**src/rtl/arm_banked_regfile.sv**
```systemverilog
// ARM register file with CPSR-mode banking, NUM_RD combinational read ports,
// masked CPSR/SPSR access and an atomic exception-entry sequencer.
module arm_banked_regfile #(
  parameter int unsigned       DATA_W   = 32,
  parameter int unsigned       NUM_RD   = 3,
  parameter logic [DATA_W-1:0] RESET_PC = '0,
  parameter logic [DATA_W-1:0] VEC_BASE = '0
) (
  input  logic                     clk,
  input  logic                     rst_n,
  input  logic [4*NUM_RD-1:0]      rd_addr,
  output logic [DATA_W*NUM_RD-1:0] rd_data,
  input  logic                     wr_en,
  input  logic [3:0]               wr_addr,
  input  logic [DATA_W-1:0]        wr_data,
  input  logic                     pc_inc,
  input  logic                     pc_we,
  input  logic [DATA_W-1:0]        pc_wdata,
  output logic [DATA_W-1:0]        pc_out,
  input  logic                     cpsr_we,
  input  logic [31:0]              cpsr_wdata,
  input  logic [31:0]              cpsr_mask,
  output logic [31:0]              cpsr_out,
  input  logic                     spsr_we,
  input  logic [31:0]              spsr_wdata,
  output logic [31:0]              spsr_out,
  input  logic                     exc_req,
  input  logic [2:0]               exc_type,
  input  logic [DATA_W-1:0]        exc_ret_addr,
  output logic                     exc_busy,
  output logic                     exc_done
);

  typedef enum logic [1:0] {IDLE, SAVE, SWITCH, DONE} state_t;

  localparam logic [31:0]       CPSR_RST = 32'h0000_00D3;
  localparam logic [DATA_W-1:0] PC_FOUR  = DATA_W'(4);
  localparam logic [DATA_W-1:0] PC_EIGHT = DATA_W'(8);

  // Bank index: 0 usr/sys (and unknown encodings), 1 fiq, 2 irq, 3 svc, 4 abt, 5 und
  function automatic logic [2:0] bank_of(input logic [4:0] m);
    case (m)
      5'b10001: bank_of = 3'd1;
      5'b10010: bank_of = 3'd2;
      5'b10011: bank_of = 3'd3;
      5'b10111: bank_of = 3'd4;
      5'b11011: bank_of = 3'd5;
      default:  bank_of = 3'd0;
    endcase
  endfunction

  function automatic logic [4:0] mode_of_type(input logic [2:0] t);
    case (t)
      3'd1:       mode_of_type = 5'b11011;
      3'd3, 3'd4: mode_of_type = 5'b10111;
      3'd6:       mode_of_type = 5'b10010;
      3'd7:       mode_of_type = 5'b10001;
      default:    mode_of_type = 5'b10011;
    endcase
  endfunction

  logic [DATA_W-1:0] r_low    [0:7];
  logic [DATA_W-1:0] r_hi_usr [8:12];
  logic [DATA_W-1:0] r_hi_fiq [8:12];
  logic [DATA_W-1:0] r13      [0:5];
  logic [DATA_W-1:0] r14      [0:5];
  logic [31:0]       spsr     [0:5];
  logic [DATA_W-1:0] pc_q;
  logic [31:0]       cpsr_q;
  logic [2:0]        type_q;
  logic [DATA_W-1:0] ret_q;
  logic              done_q;
  state_t            state_q, state_d;

  logic              busy;
  logic              exc_accept;
  logic [2:0]        cur_bank;
  logic              cur_fiq;
  logic [4:0]        tgt_mode;
  logic [2:0]        tgt_bank;
  logic              tgt_f;
  logic [DATA_W-1:0] vec_pc;
  logic [3:0]        ra;

  assign busy       = (state_q != IDLE);
  assign exc_accept = (state_q == IDLE) && exc_req && (exc_type != 3'd5);
  assign cur_bank   = bank_of(cpsr_q[4:0]);
  assign cur_fiq    = (cur_bank == 3'd1);
  assign tgt_mode   = mode_of_type(type_q);
  assign tgt_bank   = bank_of(tgt_mode);
  assign tgt_f      = (type_q == 3'd0) || (type_q == 3'd7) || cpsr_q[6];
  // Vector offsets are exactly exc_type * 4
  assign vec_pc     = VEC_BASE + {{(DATA_W-5){1'b0}}, type_q, 2'b00};

  assign pc_out   = pc_q;
  assign cpsr_out = cpsr_q;
  assign spsr_out = (cur_bank == 3'd0) ? 32'h0 : spsr[cur_bank];
  assign exc_busy = busy;
  assign exc_done = done_q;

  always_comb begin
    rd_data = '0;
    ra      = '0;
    for (int k = 0; k < int'(NUM_RD); k++) begin
      ra = rd_addr[4*k +: 4];
      case (ra)
        4'd13:   rd_data[DATA_W*k +: DATA_W] = r13[cur_bank];
        4'd14:   rd_data[DATA_W*k +: DATA_W] = r14[cur_bank];
        4'd15:   rd_data[DATA_W*k +: DATA_W] = pc_q + PC_EIGHT;
        default: begin
          if (ra < 4'd8)
            rd_data[DATA_W*k +: DATA_W] = r_low[ra[2:0]];
          else if (cur_fiq)
            rd_data[DATA_W*k +: DATA_W] = r_hi_fiq[ra];
          else
            rd_data[DATA_W*k +: DATA_W] = r_hi_usr[ra];
        end
      endcase
    end
  end

  always_comb begin
    state_d = state_q;
    case (state_q)
      IDLE:    if (exc_accept) state_d = SAVE;
      SAVE:    state_d = SWITCH;
      SWITCH:  state_d = DONE;
      default: state_d = IDLE;
    endcase
  end

  always_ff @(posedge clk or negedge rst_n) begin
    if (!rst_n) begin
      state_q <= IDLE;
      done_q  <= 1'b0;
    end else begin
      state_q <= state_d;
      done_q  <= (state_d == DONE);
    end
  end

  // Writes use the bank selected by the CPSR value present before the edge
  always_ff @(posedge clk or negedge rst_n) begin
    if (!rst_n) begin
      for (int i = 0; i < 8; i++) r_low[i] <= '0;
      for (int i = 8; i < 13; i++) begin
        r_hi_usr[i] <= '0;
        r_hi_fiq[i] <= '0;
      end
      for (int i = 0; i < 6; i++) begin
        r13[i]  <= '0;
        r14[i]  <= '0;
        spsr[i] <= '0;
      end
      pc_q   <= RESET_PC;
      cpsr_q <= CPSR_RST;
      type_q <= '0;
      ret_q  <= '0;
    end else begin
      if (!busy) begin
        if (wr_en) begin
          case (wr_addr)
            4'd13:   r13[cur_bank] <= wr_data;
            4'd14:   r14[cur_bank] <= wr_data;
            4'd15:   ;
            default: begin
              if (wr_addr < 4'd8)  r_low[wr_addr[2:0]] <= wr_data;
              else if (cur_fiq)    r_hi_fiq[wr_addr]   <= wr_data;
              else                 r_hi_usr[wr_addr]   <= wr_data;
            end
          endcase
        end
        if (spsr_we && (cur_bank != 3'd0)) spsr[cur_bank] <= spsr_wdata;
        if (cpsr_we) cpsr_q <= (cpsr_q & ~cpsr_mask) | (cpsr_wdata & cpsr_mask);
        if (pc_we)                          pc_q <= pc_wdata;
        else if (wr_en && wr_addr == 4'd15) pc_q <= wr_data;
        else if (pc_inc)                    pc_q <= pc_q + PC_FOUR;
      end
      if (exc_accept) begin
        type_q <= exc_type;
        ret_q  <= exc_ret_addr;
      end
      if (state_q == SAVE) begin
        spsr[tgt_bank] <= cpsr_q;
        r14[tgt_bank]  <= ret_q;
      end
      if (state_q == SWITCH) begin
        cpsr_q <= {cpsr_q[31:8], 1'b1, tgt_f, 1'b0, tgt_mode};
        pc_q   <= vec_pc;
      end
    end
  end

endmodule

```
**config.mk**
```make
export PLATFORM = ihp-sg13g2
export DESIGN_NAME = arm_banked_regfile
export DESIGN_NICKNAME = d
export VERILOG_FILES = /design/src/rtl/arm_banked_regfile.sv
export SDC_FILE = /design/constraint.sdc
export NUM_CORES = 2
export LEC_CHECK = 0
export BUFFER_PORTS_ARGS = -buffer_cell sg13g2_buf_2
export CAP_MARGIN = 20
export CORE_AREA = 22 22 611 438
export DETAILED_ROUTE_END_ITERATION = 6
export DIE_AREA = 0 0 633 460
export PLACE_DENSITY = 0.83
export SYNTH_ARGS = -nofsm -noshare
export SYNTH_HDL_FRONTEND = slang
export SYNTH_SLANG_ARGS = --single-unit
```
**constraint.sdc**
```tcl
create_clock -name clk -period 3.9 [get_ports clk]
set_clock_uncertainty 0.15 [all_clocks]
set_input_delay 0.39 -clock clk [delete_from_list [all_inputs] [get_ports clk]]
set_output_delay 0.39 -clock clk [all_outputs]
set_load 0.005 [all_outputs]
```
==> results_dict.tcl <==
set metrics [dict create \
    rows 109 \
    tightest_slew_ps 1080 \
    hold_depth 3 \
    clk_path_buf_depth 4 \
    dieWidth_um 633 \
    postCtsSetupBuffers 0 \
    cp_cell_sequence "buf_1 > or3_1 > nor2_1 > buf_4 > mux2_1 > mux2_1 > a221oi_1 > nand4_1 > buf_2" \
    intPower_w 0.0390 \
    clock_sinks 1222 \
    p_sw_w 0.0152 \
    worstHoldStart "cpsr_mask[4]" \
    drtIter0Drc 6390 \
    cts_buffers 202 \
    grt_pass1_vias 61300 \
    io-pin-count 413 \
    startpoint_type "flip-flop" \
    dieArea_sq_um 291000 \
    synth_top_area_share_pct 43.5 \
    switching_share_pct 28.1 \
    dp_cells 7137 \
    fin_cells 7475 \
    drv_fanout 1 \
    worstRegToRegCells 11 \
    crit_path_end_kind "primary output" \
    grt_max_degree 17 \
    yosysSeqAreaShare_pct 43.5 \
    crit_fanout 8 \
    antenna_found_initial 2 \
    synth.area.top_cells "dfrbpq_1 43%, mux2_1 19%, mux4_1 9.5%, buf_1 4.6%, a21oi_1 2.8%" \
    arrival_ps 3300 \
    r2r_slack_ps 620 \
    drtPass1Iterations 6 \
    crit_required_ps 3360 \
    clk_pin_slew_ps 20 \
    hpwl_um 300000 \
    die_y_um 460 \
    min_to "cpsr_out[4]" \
    track_usage_pct 16.6 \
    peakVddDrop_mv 15.0 \
    antenna_left 0 \
    fmax_ghz 0.260 \
    rsz0062_at_grt "no" \
    violations "max-fanout violations" \
    ys_ff_latch 1222 \
    yosys.area.top_type "dfrbpq_1" \
    via_count 62900 \
    totalWireLength_um 389000 \
    htree_levels 5 \
    pwr-share-clk_pct 21.8 \
    leakagePower_nw 7180 \
    slowest_delay_ps 590 \
    area_delta_synth_final_pct 6.90 \
    fin_crit_sh_pct 98.5 \
    rr_startpoint "cpsr_out[2]" \
    grt_pass1_wl_um 545000 \
    outcome "finished with violations" \
    final_common_cell "mux2_1" \
    synth.cell_area_sq_um 138000 \
    hold_violations 0 \
    synth_warnings 1 \
    ys_types 40 \
    gp_congestion 0.723 \
    cts-root-buf "buf_16" \
    wire_per_inst_um 52.0 \
    slew_headroom_pct 57.1 \
    clock_latency_ps 430 \
    critical-path-slowest-cell "nor2_1" \
    timing.final.crit_period_ps 3840 \
    layout.nets 7687 \
    cts_tree "built" \
    start_util_pct 56.8 \
    tap-cell-count 0 \
    p_per_area_nw_per_um2 368 \
    vias_per_cell 8.42 \
    critical_path_class "reg -> out" \
    setup_viol 0 \
    crit_path_frequent_cell "mux2_1" \
    syn-num-nets 7250 \
    post-route-drc-count 0 \
    finalSetupTns_ps 0 \
    seqPwrFrac_pct 48.2 \
    postSynthAreaPerCell_sq_um 19.6 \
    hold_path_class "in -> reg" \
    max-cap-violations 0 \
    r2r-end "r_hi_usr[42]" \
    syn_inst 7031 \
    port-buffer-count 412 \
    grt-ovfl-total 0 \
    final_cell_mix "1441 x mux2_1, 1222 x dfrbpq_1, 1011 x buf_1" \
    combPwrFrac_pct 30.0 \
    drive_gt1_share_pct 10.1 \
    core_sq_um 242000 \
    drv_slew 0 \
]
-- cell type report --
type | count | area [sq um]
repair buffers | 1647 | 14100
clock inverters | 1 | 7.26
multi-input cells | 4332 | 63400
flip-flops and latches | 1222 | 59900
fillers | 10900 | 95200
clock buffers | 209 | 9480
inverters | 63 | 350
diodes | 1 | 5.44
-- worst max-delay path by stage --
stage / from / to / slack (ps)
after floorplan: rd_addr[0] / rd_data[9] / 1830
after global placement: rd_addr[4] / rd_data[61] / 720
after detailed placement: rd_addr[4] / rd_data[61] / 600
after CTS: cpsr_out[2] / rd_data[34] / 160
after global routing: cpsr_out[2] / rd_data[60] / 50
final: cpsr_out[2] / rd_data[34] / 60
-- power by group through the flow --
stage	Clock [W]	Sequential, W	Combinational, W
global route	0.0122	0.0264	0.0170
floorplan	0	0.0241	0.0129
detailed placement	0	0.0260	0.0154
global placement	0	0.0258	0.0150
CTS	0.0117	0.0260	0.0158
finish	0.0118	0.0261	0.0163
-- per-stage QoR --
| step | setup WS [ps] | util [%] | hold slack [ps] | instance area (sq um) | total power (W) |
|---|---|---|---|---|---|
| after detailed placement | 602 | 56.0 | 128 | 136000 | 0.0414 |
| final | 56.9 | 60.7 | 96.3 | 147000 | 0.0543 |
| after CTS | 164 | 60.7 | 0.822 | 147000 | 0.0535 |
| after global placement | 723 | 56.0 | 126 | 136000 | 0.0408 |
| after floorplan | 1830 | - | 114 | 138000 | 0.0371 |
| after global routing | 52.0 | 60.7 | 1.33 | 147000 | 0.0556 |
-- Yosys cell counts --
master    instances
a21o_1           19
a21oi_1         429
a21oi_2           1
a221oi_1        165
a22oi_1         262
and2_1           88
and3_1           15
and3_2            1
and4_1           16
buf_1           877
buf_16            7
buf_2           252
buf_4           157
buf_8           121
dfrbpq_1       1222
inv_1            59
inv_2             4
mux2_1         1441
mux4_1          343
nand2_1         377
nand2_2           3
nand2b_1        104
nand2b_2          1
nand3_1         103
nand3b_1         21
nand4_1          76
nor2_1          302
nor2_2            7
nor2b_1         139
nor2b_2           2
nor3_1           38
nor3_2            6
nor4_1           16
nor4_2           12
o21ai_1         252
or2_1            36
or3_1            13
or4_1             8
xnor2_1          21
xor2_1           15
-- critical path: cells and delay by family, from the launching register on --
family | cells | cell delay [ps]
compound gates | 1 | 320
buf+inv | 3 | 670
flops | 1 | 200
mux | 2 | 320
simple gates | 3 | 1370
-- state kept, by name (all words and copies together) (netlist names) --
register / cells
spsr: 160
cpsr_out: 32
pc_out: 32
state_q: 2
r_hi_fiq: 160
r14: 192
r_low: 256
r13: 192
ret_q: 32
type_q: 3
exc_done: 1
r_hi_usr: 160
-- timing repair --
action	in CTS	in global routing
hold endpoints to repair	126	6
setup endpoints to repair	0	0
gates resized for setup	0	0
hold buffers	123	4
-- cell families (layout without fill, tap and decap cells) --
family | after synthesis | in the layout | synth area share, %
other cells | 0 | 1 | 0
xor+xnor | 36 | 36 | 0.379
buf+inv | 1477 | 1920 | 10.5
compound gates | 1128 | 1128 | 8.47
simple gates | 1384 | 1384 | 8.73
flops | 1222 | 1222 | 43.5
mux | 1784 | 1784 | 28.5
-- layer usage --
layer   GRT usage [%]  up-vias  wire, um  share of wire (%)
Metal5           2.39        -     18700                4.8
Metal3           27.0     5136    172000                 44
Metal2           34.5    29900    156000                 40
Metal1              -    27000         -                  -
Metal4           3.24      922     42300                 11
Power figures use the tool's default switching activity.
